**config.mk**
```make
export PLATFORM = ihp-sg13g2
export DESIGN_NAME = ps2_key_decoder
export DESIGN_NICKNAME = d
export VERILOG_FILES = /design/src/rtl/ps2_key_pkg.sv /design/src/rtl/ps2_key_decoder_fifo.sv /design/src/rtl/ps2_key_decoder.sv
export SDC_FILE = /design/constraint.sdc
export NUM_CORES = 1
export LEC_CHECK = 0
export BUFFER_PORTS_ARGS = -buffer_cell sg13g2_buf_2
export CAP_MARGIN = 10
export CORE_MARGIN = 24
export CORE_UTILIZATION = 35
export DETAILED_ROUTE_END_ITERATION = 10
export GPL_ROUTABILITY_DRIVEN = 0
export SYNTH_ARGS = -nofsm -noshare
export SYNTH_HDL_FRONTEND = slang
export SYNTH_SLANG_ARGS = --single-unit
```
**constraint.sdc**
```tcl
create_clock -name clk -period 2.1 [get_ports clk]
set_clock_uncertainty 0.1 [all_clocks]
set_input_delay 0 -clock clk [delete_from_list [all_inputs] [get_ports clk]]
set_output_delay 0 -clock clk [all_outputs]
set_load 0.005 [all_outputs]
```
**src/rtl/ps2_key_pkg.sv**
```systemverilog
// ps2_key_pkg
// Shared types and constants for the PS/2 scan-code decoder slice.
//   key_state_t  : decoder FSM states
//   key_event_t  : one decoded key event as stored in the event FIFO
//   byte/modifier constants and the ignored-byte helper
package ps2_key_pkg;

    typedef enum logic [2:0] {
        IDLE,
        GOT_E0,
        GOT_F0,
        GOT_E0F0,
        SKIP_E1
    } key_state_t;

    // Prefix bytes of the scan-code set 2 stream
    localparam logic [7:0] PFX_E0     = 8'hE0;
    localparam logic [7:0] BREAK_CODE = 8'hF0;
    localparam logic [7:0] PFX_E1     = 8'hE1;

    // Modifier scan codes (12 also serves as the E0-prefixed fake shift)
    localparam logic [7:0] CODE_LSHIFT = 8'h12;
    localparam logic [7:0] CODE_RSHIFT = 8'h59;
    localparam logic [7:0] CODE_CTRL   = 8'h14;
    localparam logic [7:0] CODE_ALT    = 8'h11;
    localparam logic [7:0] CODE_CAPS   = 8'h58;

    // Pause is reported as an extended make of this code
    localparam logic [7:0] CODE_PAUSE  = 8'h77;

    // Bytes that follow E1 in the Pause sequence
    localparam logic [2:0] PAUSE_TAIL_LEN = 3'd7;

    // Bit positions inside the 4-bit modifier snapshot
    localparam int MOD_SHIFT = 0;
    localparam int MOD_CTRL  = 1;
    localparam int MOD_ALT   = 2;
    localparam int MOD_CAPS  = 3;

    typedef struct packed {
        logic [7:0] code;
        logic       ext;
        logic       brk;
        logic [3:0] mods;
    } key_event_t;

    // Keyboard status/response bytes that never start a key sequence
    localparam int N_IGNORED = 7;
    localparam logic [7:0] IGNORED_BYTES [N_IGNORED] =
        '{8'h00, 8'hAA, 8'hEE, 8'hFA, 8'hFC, 8'hFE, 8'hFF};

    function automatic logic is_ignored(input logic [7:0] b);
        logic hit;
        hit = 1'b0;
        for (int i = 0; i < N_IGNORED; i++) begin
            if (b == IGNORED_BYTES[i]) begin
                hit = 1'b1;
            end
        end
        return hit;
    endfunction

endpackage

```
**src/rtl/ps2_key_decoder_fifo.sv**
```systemverilog
// ps2_key_fifo
// Synchronous show-ahead FIFO for decoded key events.
//   clk, rst_n : clock, asynchronous active-low reset (pointers/count only)
//   wr_en      : push request; accepted when not full, or when full with rd_en
//   wr_data    : pushed word
//   rd_en      : pop request; ignored while empty
//   rd_data    : head word, forced to 0 while empty
//   empty/full : occupancy flags
//   count      : number of stored words
module ps2_key_fifo #(
    parameter int FIFO_DEPTH = 8,
    parameter int DATA_W     = 14
) (
    input  logic                          clk,
    input  logic                          rst_n,
    input  logic                          wr_en,
    input  logic [DATA_W-1:0]             wr_data,
    input  logic                          rd_en,
    output logic [DATA_W-1:0]             rd_data,
    output logic                          empty,
    output logic                          full,
    output logic [$clog2(FIFO_DEPTH):0]   count
);

    localparam int AW = $clog2(FIFO_DEPTH);

    logic [DATA_W-1:0] mem [FIFO_DEPTH];
    logic [AW-1:0]     wr_ptr;
    logic [AW-1:0]     rd_ptr;
    logic [AW:0]       cnt;
    logic              do_wr;
    logic              do_rd;

    assign empty = (cnt == '0);
    assign full  = (cnt == (AW+1)'(FIFO_DEPTH));

    // A pop in the same cycle frees the slot, so a full FIFO still accepts
    assign do_wr = wr_en & (~full | rd_en);
    assign do_rd = rd_en & ~empty;

    assign rd_data = empty ? '0 : mem[rd_ptr];
    assign count   = cnt;

    always_ff @(posedge clk) begin
        if (do_wr) begin
            mem[wr_ptr] <= wr_data;
        end
    end

    // Pointers wrap naturally because FIFO_DEPTH is a power of two
    always_ff @(posedge clk or negedge rst_n) begin
        if (!rst_n) begin
            wr_ptr <= '0;
            rd_ptr <= '0;
            cnt    <= '0;
        end else begin
            if (do_wr) begin
                wr_ptr <= wr_ptr + AW'(1);
            end
            if (do_rd) begin
                rd_ptr <= rd_ptr + AW'(1);
            end
            case ({do_wr, do_rd})
                2'b10:   cnt <= cnt + (AW+1)'(1);
                2'b01:   cnt <= cnt - (AW+1)'(1);
                default: cnt <= cnt;
            endcase
        end
    end

endmodule

```
**src/rtl/ps2_key_decoder.sv**
```systemverilog
// ps2_key_decoder
// Turns the ps2_rx byte stream into key events (make/break, extended flag,
// modifier snapshot) and queues them in a show-ahead event FIFO.
//   clk, rst_n        : clock, asynchronous active-low reset
//   rx_valid, rx_data : one-cycle byte strobe from ps2_rx
//   ev_valid/ev_ready : event handshake to the consumer
//   ev_code/ev_ext/ev_break/ev_mods : head event fields (0 when empty)
//   fifo_count        : stored event count
//   overflow, ov_clr  : sticky drop flag and its clear (drop wins)
module ps2_key_decoder
    import ps2_key_pkg::*;
#(
    parameter int FIFO_DEPTH   = 8,
    parameter int TYPEMATIC_EN = 0,
    parameter int TIMEOUT_CYC  = 100000,
    parameter int PAUSE_EN     = 1
) (
    input  logic                          clk,
    input  logic                          rst_n,
    input  logic                          rx_valid,
    input  logic [7:0]                    rx_data,
    output logic                          ev_valid,
    input  logic                          ev_ready,
    output logic [7:0]                    ev_code,
    output logic                          ev_ext,
    output logic                          ev_break,
    output logic [3:0]                    ev_mods,
    output logic [$clog2(FIFO_DEPTH):0]   fifo_count,
    output logic                          overflow,
    input  logic                          ov_clr
);

    localparam int TO_W = (TIMEOUT_CYC > 1) ? $clog2(TIMEOUT_CYC) : 1;

    key_state_t      state;
    key_state_t      state_nxt;
    logic [2:0]      pause_cnt;
    logic [2:0]      pause_nxt;
    logic [TO_W-1:0] to_cnt;
    logic            timeout_hit;

    logic            form_vld;
    logic [7:0]      form_code;
    logic            form_ext;
    logic            form_brk;
    logic            form_pause;
    logic            is_repeat;

    logic            shift_l, shift_r, ctrl_q, alt_q, caps_q;
    logic            shift_l_nxt, shift_r_nxt, ctrl_nxt, alt_nxt, caps_nxt;
    logic [3:0]      mods_nxt;
    logic            held_vld, held_vld_nxt;
    logic [8:0]      held_key, held_key_nxt;

    logic            vld_p0;
    key_event_t      ev_p0;
    key_event_t      head_ev;
    logic            fifo_empty;
    logic            fifo_full;
    logic            pop;
    logic            drop;

    assign timeout_hit = (state != IDLE) && !rx_valid &&
                         (to_cnt == TO_W'(TIMEOUT_CYC - 1));

    // FSM state register
    always_ff @(posedge clk or negedge rst_n) begin
        if (!rst_n) begin
            state     <= IDLE;
            pause_cnt <= '0;
        end else begin
            state     <= state_nxt;
            pause_cnt <= pause_nxt;
        end
    end

    // FSM next state
    always_comb begin
        state_nxt = state;
        pause_nxt = pause_cnt;
        if (rx_valid) begin
            case (state)
                IDLE: begin
                    if (rx_data == PFX_E0) begin
                        state_nxt = GOT_E0;
                    end else if (rx_data == BREAK_CODE) begin
                        state_nxt = GOT_F0;
                    end else if (rx_data == PFX_E1) begin
                        state_nxt = SKIP_E1;
                        pause_nxt = PAUSE_TAIL_LEN;
                    end
                end
                GOT_E0: begin
                    state_nxt = (rx_data == BREAK_CODE) ? GOT_E0F0 : IDLE;
                end
                GOT_F0, GOT_E0F0: begin
                    state_nxt = IDLE;
                end
                SKIP_E1: begin
                    pause_nxt = pause_cnt - 3'd1;
                    if (pause_cnt == 3'd1) begin
                        state_nxt = IDLE;
                    end
                end
                default: begin
                    state_nxt = IDLE;
                end
            endcase
        end else if (timeout_hit) begin
            state_nxt = IDLE;
            pause_nxt = '0;
        end
    end

    // FSM outputs: candidate event formed from the current byte
    always_comb begin
        form_vld   = 1'b0;
        form_code  = rx_data;
        form_ext   = 1'b0;
        form_brk   = 1'b0;
        form_pause = 1'b0;
        if (rx_valid) begin
            case (state)
                IDLE: begin
                    if (rx_data != PFX_E0 && rx_data != BREAK_CODE &&
                        rx_data != PFX_E1 && !is_ignored(rx_data)) begin
                        form_vld = 1'b1;
                    end
                end
                GOT_E0: begin
                    if (rx_data != BREAK_CODE && rx_data != CODE_LSHIFT) begin
                        form_vld = 1'b1;
                        form_ext = 1'b1;
                    end
                end
                GOT_F0: begin
                    form_vld = 1'b1;
                    form_brk = 1'b1;
                end
                GOT_E0F0: begin
                    if (rx_data != CODE_LSHIFT) begin
                        form_vld = 1'b1;
                        form_ext = 1'b1;
                        form_brk = 1'b1;
                    end
                end
                SKIP_E1: begin
                    if (pause_cnt == 3'd1 && PAUSE_EN != 0) begin
                        form_vld   = 1'b1;
                        form_code  = CODE_PAUSE;
                        form_ext   = 1'b1;
                        form_pause = 1'b1;
                    end
                end
                default: begin
                    form_vld = 1'b0;
                end
            endcase
        end
    end

    // Idle timeout: only runs while a prefix sequence is open
    always_ff @(posedge clk or negedge rst_n) begin
        if (!rst_n) begin
            to_cnt <= '0;
        end else if (rx_valid || state == IDLE || timeout_hit) begin
            to_cnt <= '0;
        end else begin
            to_cnt <= to_cnt + TO_W'(1);
        end
    end

    // Pause has no break code, so it never becomes (or matches) the held key
    assign is_repeat = form_vld && !form_brk && !form_pause && held_vld &&
                       (held_key == {form_ext, form_code});

    assign vld_p0 = form_vld && !(is_repeat && TYPEMATIC_EN == 0);

    always_comb begin
        shift_l_nxt  = shift_l;
        shift_r_nxt  = shift_r;
        ctrl_nxt     = ctrl_q;
        alt_nxt      = alt_q;
        caps_nxt     = caps_q;
        held_vld_nxt = held_vld;
        held_key_nxt = held_key;
        if (vld_p0 && !form_pause) begin
            case (form_code)
                CODE_LSHIFT: shift_l_nxt = !form_brk;
                CODE_RSHIFT: shift_r_nxt = !form_brk;
                CODE_CTRL:   ctrl_nxt    = !form_brk;
                CODE_ALT:    alt_nxt     = !form_brk;
                CODE_CAPS: begin
                    if (!form_brk && !is_repeat) begin
                        caps_nxt = !caps_q;
                    end
                end
                default: begin
                    caps_nxt = caps_q;
                end
            endcase
            if (!form_brk) begin
                held_vld_nxt = 1'b1;
                held_key_nxt = {form_ext, form_code};
            end else if (held_vld && held_key == {form_ext, form_code}) begin
                held_vld_nxt = 1'b0;
            end
        end
    end

    always_comb begin
        mods_nxt            = '0;
        mods_nxt[MOD_SHIFT] = shift_l_nxt | shift_r_nxt;
        mods_nxt[MOD_CTRL]  = ctrl_nxt;
        mods_nxt[MOD_ALT]   = alt_nxt;
        mods_nxt[MOD_CAPS]  = caps_nxt;
    end

    always_ff @(posedge clk or negedge rst_n) begin
        if (!rst_n) begin
            shift_l  <= 1'b0;
            shift_r  <= 1'b0;
            ctrl_q   <= 1'b0;
            alt_q    <= 1'b0;
            caps_q   <= 1'b0;
            held_vld <= 1'b0;
            held_key <= '0;
        end else begin
            shift_l  <= shift_l_nxt;
            shift_r  <= shift_r_nxt;
            ctrl_q   <= ctrl_nxt;
            alt_q    <= alt_nxt;
            caps_q   <= caps_nxt;
            held_vld <= held_vld_nxt;
            held_key <= held_key_nxt;
        end
    end

    always_comb begin
        ev_p0.code = form_code;
        ev_p0.ext  = form_ext;
        ev_p0.brk  = form_brk;
        ev_p0.mods = mods_nxt;
    end

    // Stage boundary: event written into the FIFO on the byte's own edge
    assign pop  = ev_valid & ev_ready;
    assign drop = vld_p0 & fifo_full & ~pop;

    ps2_key_fifo #(
        .FIFO_DEPTH (FIFO_DEPTH),
        .DATA_W     ($bits(key_event_t))
    ) u_fifo (
        .clk     (clk),
        .rst_n   (rst_n),
        .wr_en   (vld_p0),
        .wr_data (ev_p0),
        .rd_en   (pop),
        .rd_data (head_ev),
        .empty   (fifo_empty),
        .full    (fifo_full),
        .count   (fifo_count)
    );

    always_ff @(posedge clk or negedge rst_n) begin
        if (!rst_n) begin
            overflow <= 1'b0;
        end else if (drop) begin
            overflow <= 1'b1;
        end else if (ov_clr) begin
            overflow <= 1'b0;
        end
    end

    assign ev_valid = ~fifo_empty;
    assign ev_code  = head_ev.code;
    assign ev_ext   = head_ev.ext;
    assign ev_break = head_ev.brk;
    assign ev_mods  = head_ev.mods;

endmodule

```
# --- Yosys cells after proc, flatten, opt, wreduce, memory -nomap -nowiden ---
# Memories as Yosys holds them, arrays and structs flattened.
# Index checks and enable logic that the tools add are counted.
# Widths: inputs -> output; s select.
word_totals:
  reg_bits: 49
  ram_bits: 112
  inputBits: 13
  out_inout_bits: 20
  n_memories: 1
classes:
  n_addsub: 6
  eq_ne: 35
  n_mux: 57
  bitwise: 11
  n_reduce_logical: 33
mem_list:
  columns: ["name", "words", "word_bits", "rd", "rd_clocked_by_memory_dff", "write_ports", "line_no", "text"]
  rows:
  - ["u_fifo.mem", 8, 14, 1, 0, 1, "ps2_key_decoder_fifo.sv:27", "logic [DATA_W-1:0] mem [FIFO_DEPTH];"]
ops:
  columns: ["operator", "count"]
  rows:
  - ["$eq 8x8->1 const B", 9]
  - ["$mux 1", 35]
  - ["$mux 3", 10]
  - ["$eq 8x5->1 const B", 3]
  - ["$mux 8", 3]
  - ["$ne 8x8->1 const B", 3]
  - ["$add 17x1->17 const B", 1]
  - ["$eq 17x17->1 const B", 1]
  - ["$mux 17", 1]
  - ["$eq 8x7->1 const B", 2]
  - ["$logic_and 1x1->1", 14]
  - ["$mux 14", 1]
  - ["$ne 3x3->1 const B", 4]
  - ["$eq 9x9->1", 1]
  - ["$pmux 3 s3", 1]
  - ["$logic_not 8->1", 1]
  - ["$ne 8x5->1 const B", 1]
  - ["$pmux 4 s2", 1]
  - ["$add 3x1->3 const B", 2]
  - ["$eq 3x1->1 const B", 2]
  - ["$eq 3x2->1 const B", 2]
  - ["$logic_not 1->1", 6]
  - ["$pmux 3 s2", 1]
  - ["$reduce_bool 2->1", 3]
  - ["other kinds (24)", 34]

# --- Depth between registers and ports, before layout ---
# Gate-level depths: netlist of the first run.
logic_depth:
  word_depth: 24
  ltp_mapped: 15

# --- By module ---
# A second synthesis of the first run with hierarchy kept.
unflattened:
  hier_cells: 688
  hier_area_um2: 15135.0
by_module_without_submodules:
  columns: ["module", "instances", "cells_each", "area_each_um2", "seq_area_each_um2"]
  rows:
  - ["ps2_key_fifo", 1, 400, 10695.2, 5976.6]
  - ["ps2_key_decoder", 1, 288, 4439.8, 1910.6]

# --- Least setup slack after synthesis of the first run ---
# OpenSTA, ideal clock, no wires.
synth_timing:
  kind: "register -> register"
  from: "register state[2]"
  to: "memory u_fifo.mem[6][10]"
  setup_ps: 123
  arrival_time_ps: 1604
  required_ps: 1877
  path_slack_ps: 273
  path_stages_with_launch: 15
  cell_sequence: "dfrbpq_1 -> buf_2 -> and2_1 -> and4_1 -> a21oi_1 -> a22oi_1 -> nand4_1 -> buf_8 -> and2_2 -> buf_8 -> buf_16 -> nand4_1 -> buf_4 -> buf_16 -> mux2_1"
synth_via:
  elab_chain_len: 13
synth_lines:
  columns: ["item", "line_no", "text"]
  rows:
  - ["start, declared", "ps2_key_decoder.sv:35", "key_state_t state;"]
  - ["start signal, assigned", "ps2_key_decoder.sv:72", "state <= state_nxt;"]
  - ["parallel branches: the longest is 13 deep, another holds $eq 9x9->1", null, null]
  - ["end, declared", "ps2_key_decoder_fifo.sv:27", null]
# Several ways; the timed one is not identified.

# --- Worst setup path in the final report of the first run ---
layout_timing:
  from: "register pause_cnt[0]"
  to: "memory u_fifo.mem[0][8]"
layout_via:
  elab_chain_len: 13
layout_lines:
  columns: ["item", "line_no", "text"]
  rows:
  - ["start, declared", "ps2_key_decoder.sv:37", "logic [2:0] pause_cnt;"]
  - ["start signal, assigned", "ps2_key_decoder.sv:73", "pause_cnt <= pause_nxt;"]
  - ["$eq 3x1->1 (*)", "ps2_key_decoder.sv:148", "if (pause_cnt == 3'd1 && PAUSE_EN != 0) begin"]
  - ["parallel branches: the longest is 12 deep, another holds $eq 9x9->1", null, null]
# Every way passes the cells marked *.

==> reports/results.ini, run 1 <==
[status]
status=finished, violations left
violations=max-fanout violations

[synth]
dominantRegCellSynth=dfrbpq_1
yosys.area.top_type_share=0.523
synthesis.area_mm2=0.0151
synth_seq_area_share=0.523
yosysTopAreaCell=dfrbpq_1
ys_ff_latch=161
synth_common_cells=dfrbpq_1, mux2_1, nand2_1
yosys-top-cells-area=dfrbpq_1, mux2_1, mux4_1
yosys_warnings=1
yosysUniqueCellTypes=38
syn_avg_cell_area_um2=21.8
yosys.cell_count.top_type=dfrbpq_1
syn_inst=691

[die]
start_util=0.356
taps=0
die_w_um=256
die_h_um=256
rows=54
coreArea_mm2=0.0423
die_area_mm2=0.0653
io_pins=33

[finish]
n_antenna_cell=0
syn_to_final_growth_pct=17.3
nNetsFinal=931
fillers=2517
drive_above_1_share=0.113

[clock_network]
clk_path_buf_depth=3
cts_made_buffers=49
clk_latency_ns=0.37
cts_sinks=161
cts.clk_slew.worst_paths_ns=0.03
cts_root_buf=buf_8
cts_tree=done
htreeDepth=5

[setup_path]
cp-end-kind=flop
crit_path_end=u_fifo.mem[0][8]
r2r_end=u_fifo.mem[0][8]
path_max_fanout=8
r2r_cells=9
worst_ep_arrival_time_ns=2.13
reg2reg_from=pause_cnt[0]
required_ns=2.25
path_class=flop to flop
critPathLaunchType=flop
reg2reg_slack_ns=0.12
critPathLaunch=pause_cnt[0]

[global_route]
grt-busiest-layer=Metal2
antenna_found_initial=0
grt_usage=0.0538
grtUsagemetal3=0.0920
grt_use_metal2=0.126
grt_pass1_wl_mm=40.7
grt_max_degree=17
metal4_usage=0
overflow=0
grt_pass1_vias=5927

[pwr]
max-vdd-ir-drop_v=0.00590
leakage_uw=1.65
power_density_mw_per_mm2=663
finalPower_uw=11700

[route]
wl_metal3_mm=12.2
viasPerCell=6.06
first_pass_iters=4
vias=5561
wl_per_cell_um=28.3
post-route-drc-count=0
metal4WireLength_um=425
drt-initial-drc-count=240
metal2_length_mm=13.3
routed_wl_mm=25.9
ant_nets=0

[job]
maxCapViolCount=0

[placed_design]
io_buffers=32
post-dp-hpwl_mm=18.8

[timing]
setup_viol=0
drv_fanout=1
min_period_ns=1.98
slew_headroom=0.851
worst_pin_slew_ns=0.373
tns_ns=0
finalHoldViolations=0
fmax_mhz=506
slew_viol_final=0
period_share=0.941
rsz0062_at_grt=no

[hold_path]
hold_class=primary input to flop

[how the worst min path moves through the flow]
stage                     startpoint           to  slack (ns)  cells past startpoint
after floorplan                rst_n        alt_q      -0.003                      0
after global placement        ov_clr     overflow        0.11                      4
after detailed placement      ov_clr     overflow        0.12                      4
after CTS                 rx_data[3]       caps_q        0.01                      6
after global routing      rx_data[3]  held_key[3]        0.05                      4
final                     rx_data[3]  held_key[3]        0.03                      4
[power breakdown]
group | internal, µW | switching (µW) | total (µW)
Combinational | 1630 | 983 | 2610
Sequential | 5430 | 409 | 5840
Clock | 2260 | 1020 | 3290
[flip-flops by register name (all words and copies together), names as in the netlist]
signal,flops
pause_cnt,3
state,3
u_fifo.count,4
held_key,9
held_vld,1
to_cnt,17
ctrl_q,1
u_fifo.wr_ptr,3
overflow,1
caps_q,1
u_fifo.mem,112
shift_r,1
u_fifo.rd_ptr,3
shift_l,1
alt_q,1
[cells in the final DEF (no fill, tap or decap), types with 8 or more instances in the layout]
master | Yosys | layout
buf_16 | 4 | 16
o21ai_1 | 20 | 20
and2_1 | 10 | 10
nand2_1 | 43 | 43
nand2b_1 | 23 | 23
mux4_1 | 28 | 28
buf_1 | 28 | 67
tiehi | 1 | 112
nor2_1 | 38 | 38
buf_2 | 14 | 44
nand3_1 | 19 | 19
mux2_1 | 124 | 124
a22oi_1 | 9 | 9
a21oi_1 | 26 | 26
dlygate4sd3_1 | 0 | 17
dfrbpq_1 | 161 | 161
nand4_1 | 20 | 20
inv_1 | 20 | 21
nor2b_1 | 9 | 9
nor4_1 | 8 | 8
xor2_1 | 11 | 11
xnor2_1 | 18 | 18
buf_8 | 13 | 33
[area by class of cell]
| type | instances | area, µm² | area share |
|---|---|---|---|
| clock buffer | 49 | 1500 | 0.0850 |
| clock inverter | 1 | 5.44 | 0.000308 |
| inverter | 20 | 109 | 0.00615 |
| multi-input combinational | 443 | 6170 | 0.349 |
| sequential | 161 | 7890 | 0.446 |
| tie | 112 | 813 | 0.0459 |
| timing repair buffer | 131 | 1210 | 0.0682 |
[routing by layer]
layer | vias up | part of all wire
Metal1 | 2942 | -
Metal3 | 86 | 0.47
Metal5 | - | 0
Metal4 | 0 | 0.016
Metal2 | 2533 | 0.51
[through the flow]
step                setup WS, ns  hold slack (ns)  cell area (µm²)  utilization  cells
finish                     0.124           0.0296            17700        0.418    917
global route            0.000828           0.0495            17700        0.418    917
CTS                       0.0734           0.0133            17700        0.417    915
detailed placement        0.0902            0.121            15900        0.375    848
global placement           0.127            0.115            15900        0.375    848
floorplan                  0.273         -0.00299            15900            -    802
[cells by family (layout without fill, tap and decap cells)]
family,Yosys count,after routing,share of synthesized area
buffers and inverters,86,201,0.0682
multiplexers,152,152,0.220
AND/OR/NAND/NOR,202,202,0.122
other,1,112,0.000481
AO/OA/AOI/OAI,60,60,0.0385
XOR/XNOR,29,29,0.0279
flip-flops,161,161,0.523
[timing repair]
action | in CTS | in global routing
endpoints found under the hold margin | 34 | 0
setup endpoints to repair | 0 | 24
hold buffers | 17 | 0
setup buffers | 0 | 2
gates resized for setup | 0 | 5
[critical path: stages (launching register included)]
cell and delay (ns):
dfrbpq_1 0.20, nor2b_1 0.19, and4_1 0.23, a21oi_1 0.07, a22oi_1 0.13, nand4_1 0.19, and2_2 0.19, nand4_1 0.09
buf_1 0.26, mux2_1 0.22
Note: power is estimated with default switching activity, not from simulation.
==> inputs of run 2 (changes only) <==
- CORE_ASPECT_RATIO: unset -> 0.9
==> reports/results.ini, run 2 (synthesis results as in run 1) <==
[placed_design]
place_area_mm2=0.0159
pre_cts_ws_ns=0.0526
post-dp-hpwl_mm=18.9
io_buffers=32

[finish]
reg_top3=u_fifo.mem x112, to_cnt x17, held_key x9
syn_to_final_growth_pct=17.2
final_common_cell=dfrbpq_1
fillers=2515
multi_input_area_mm2=0.00618
ff_latch_area_mm2=0.00789
final_cell_mix=dfrbpq_1, mux2_1, tiehi
fin_util=0.420
drive_above_1_share=0.123
design_area_mm2=0.0177
largest_reg_flops=112
top_register=u_fifo.mem
n_antenna_cell=0
nNetsFinal=929

[global_route]
overflow=0
grt_pass1_wl_mm=40.4
grt_pass1_vias=6060
antenna_found_initial=0
grt_max_degree=17
grt_usage=0.0523

[route]
ant_nets=0
viasPerCell=6.00
vias=5489
wl_per_cell_um=27.9
first_pass_iters=4
routed_wl_mm=25.5
drt-initial-drc-count=174
post-route-drc-count=0

[timing]
slew_viol_final=0
drv_fanout=1
rsz0062_at_grt=no
hold_ws_ns=0.0321
tns_ns=0
worst_pin_slew_ns=0.420
slew_headroom=0.833
setup_viol=0
fmax_mhz=509
min_period_ns=1.96
period_share=0.935
worst_slack_ns=0.137
finalHoldViolations=0

[die]
io_pins=33
coreArea_mm2=0.0421
start_util=0.358
die_w_um=267
die_area_mm2=0.0654
rows=51
die_h_um=245
taps=0

[clock_network]
clk_path_buf_depth=3
cts.clk_slew.worst_paths_ns=0.03
htreeDepth=5
cts_sinks=161
cts_tree=done
cts_root_buf=buf_8
clk_latency_ns=0.37
cts_made_buffers=49

[pwr]
power_density_mw_per_mm2=663
max-vdd-ir-drop_v=0.0124
leakage_uw=1.64

[job]
maxCapViolCount=0

[setup_path]
path_class=flop to flop
path_max_fanout=8
r2r_cells=12
critPathLaunchType=flop
worst_ep_arrival_time_ns=2.12
critPathSlowestCell=dfrbpq_1
max_stage_delay_ns=0.20
cp-end-kind=flop
required_ns=2.25
path_cells=nor2b_2, nand4_1, buf_1, o21ai_1, a22oi_1, nand4_1, and2_2, buf_1, nand4_1, buf_2, buf_1, mux2_1

[hold_path]
hold_path_depth=4
hold_class=primary input to flop

[status]
violations=max-fanout violations
status=finished, violations left

run 2: path summary, 6_finish.rpt:
check / startpoint / slack [ns] / end
worst max-delay path: pause_cnt[0] / 0.14 / u_fifo.mem[4][12]
worst min-delay path: rx_data[3] / 0.03 / held_key[3]
worst max register to register: pause_cnt[0] / 0.14 / u_fifo.mem[4][12]
worst min register to register: caps_q / 0.20 / caps_q
max in group asynchronous: rst_n / 1.27 / held_key[4]
min in group asynchronous: rst_n / 0.13 / to_cnt[6]
run 2: layout make-up:
cell class / count / share of cell area
tie: 112 / 0.0459
inverter: 20 / 0.00615
clock buffer: 49 / 0.0850
clock inverter: 1 / 0.000308
timing repair buffer: 129 / 0.0674
multi-input combinational: 443 / 0.349
sequential: 161 / 0.446
run 2: what timing repair did:
item	in CTS	in global routing
setup endpoints to repair	0	98
hold endpoints to repair	42	0
resized for setup	0	8
hold buffers	12	0
setup buffers	0	6
run 2: stage by stage:
stage                     total power, µW  instances
after floorplan                      7810        802
after global placement               8460        847
after detailed placement             8500        847
after CTS                           11800        909
after global routing                12200        915
final                               11700        915
run 2: critical path, delay by kind of cell (launching register included):
family / cells / cell delay (ns)
AND/OR/NAND/NOR: 5 / 0.65
flip-flops: 1 / 0.20
multiplexers: 1 / 0.16
buffers and inverters: 4 / 0.50
AO/OA/AOI/OAI: 2 / 0.22
run 2: power by group:
group / internal [µW] / total [µW] / switching [µW]
combinational: 1630 / 2580 / 950
sequential: 5430 / 5860 / 429
clock: 2260 / 3280 / 1020
run 2: metal layers:
metal   GRT usage  vias up  routed length [µm]
Metal5          0        -                   0
Metal2      0.120     2519               12900
Metal4   0.000584        0                 275
Metal3     0.0911       40               12400
Metal1          -     2930                   -
==> inputs of run 3 (changes only) <==
- clock period: 2.1 -> 2.5 ns (I/O delays scaled with it)
==> reports/results.ini, run 3 (synthesis results as in run 1) <==
[die]
die_area_mm2=0.0654
die_w_um=267
die_h_um=245
taps=0
coreArea_mm2=0.0421
rows=51
start_util=0.358
io_pins=33

[setup_path]
crit_path_end=u_fifo.mem[7][1]
r2r_cells=11
cp-end-kind=flop
r2r_end=held_key[1]
reg2reg_slack_ns=0.26
path_max_fanout=7
path_class=primary input to flop
critPathLaunchType=primary input
required_ns=2.65
worst_ep_arrival_time_ns=2.44
max_stage_delay_ns=0.46
reg2reg_from=pause_cnt[0]
path_cells=dlygate4sd3_1, buf_2, nand3_1, dlygate4sd3_1, nor2_1, a221oi_1, o21ai_1, nand2_1, and2_2, nand4_1, buf_2, mux2_1
critPathLaunch=rx_data[7]
critPathSlowestCell=nand4_1

[global_route]
grt_pass1_wl_mm=40.1
grt_usage=0.0521
grt_pass1_vias=6010
antenna_found_initial=0
overflow=0
grt_max_degree=17

[finish]
largest_reg_flops=112
drive_above_1_share=0.122
fin_util=0.421
final_cells=912
fillers=2469
nNetsFinal=926
final_cell_mix=dfrbpq_1, mux2_1, tiehi
syn_to_final_growth_pct=17.5
top_register=u_fifo.mem
reg_top3=u_fifo.mem x112, to_cnt x17, held_key x9
n_antenna_cell=0
final_common_cell=dfrbpq_1

[timing]
slew_headroom=0.786
tns_ns=0
setup_viol=0
rsz0062_at_grt=no
worst_slack_ns=0.214
drv_fanout=1
finalHoldViolations=0
worst_pin_slew_ns=0.535
slew_viol_final=0
min_period_ns=2.29
fmax_mhz=437
hold_ws_ns=0.0648
period_share=0.914

[route]
post-route-drc-count=0
ant_nets=0
first_pass_iters=4
drt-initial-drc-count=199
viasPerCell=5.97
metal4WireLength_um=385
wl_per_cell_um=28.2
routed_wl_mm=25.7
vias=5447
routed.top_layer=Metal4
wl_metal3_mm=12.4
metal2_length_mm=12.9

[clock_network]
cts.clk_slew.worst_paths_ns=0.03
cts_root_buf=buf_8
clk_path_buf_depth=3
cts_sinks=161
cts_tree=done
htreeDepth=5
cts_resized=0
clk_latency_ns=0.37
cts_made_buffers=49

[hold_path]
hold_class=primary input to flop

[pwr]
leakage_uw=1.64
power_density_mw_per_mm2=558
max-vdd-ir-drop_v=0.00546

[placed_design]
placed_cells=834
io_buffers=32
pre_cts_ws_ns=0.161
post-dp-hpwl_mm=18.7

[status]
violations=max-fanout violations
status=finished, violations left

[job]
maxCapViolCount=0

## run 3: cell types whose count changed in the layout (fill, tap and decap cells not counted), sizes merged
cell and change:
dlygate4sd3 +1, buf -4
## run 3: repair_timing
| item | CTS | global route |
|---|---|---|
| endpoints found under the setup margin | 0 | 53 |
| endpoints found under the hold margin | 32 | 0 |
| hold buffers | 13 | 0 |
| setup buffers | 0 | 15 |
## run 3: report_power, final
part           switching [µW]  internal (µW)
Clock                     859           1900
Combinational             820           1400
Sequential                356           4560
## run 3: area by class of cell
cell class,instances,area [µm²],area share
clock buffer,49,1500,0.0848
clock inverter,1,5.44,0.000307
inverter,20,109,0.00614
multi-input combinational,443,6170,0.348
sequential,161,7890,0.445
tie,112,813,0.0458
timing repair buffer,126,1250,0.0706
## run 3: worst min path at each step
| stage | startpoint | endpoint | depth (start not counted) |
|---|---|---|---|
| 2_1_floorplan | rst_n | alt_q | 0 |
| 3_3_place_gp | ov_clr | overflow | 4 |
| 3_5_place_dp | ov_clr | overflow | 4 |
| 4_1_cts | rx_data[6] | shift_l | 6 |
| 5_1_grt | rx_data[6] | shift_l | 6 |
| 6_report | rx_data[6] | shift_l | 6 |
## run 3: routing by layer
layer / GRT usage / up-vias
Metal5: 0 / -
Metal4: 0 / 0
Metal3: 0.0929 / 55
Metal2: 0.118 / 2469
Metal1: - / 2923
## run 3: metrics by stage
step / total power, µW / instance area, µm²
global route: 10300 / 17700
finish: 9900 / 17700
global placement: 7140 / 15800
CTS: 9930 / 17600
detailed placement: 7160 / 15800
floorplan: 6560 / 15900
## run 3: worst max-delay path: cells and delay by family
kind / cells / cell delay [ns]
compound gates: 2 / 0.28
buf+inv: 4 / 1.15
mux: 1 / 0.15
simple gates: 5 / 0.83
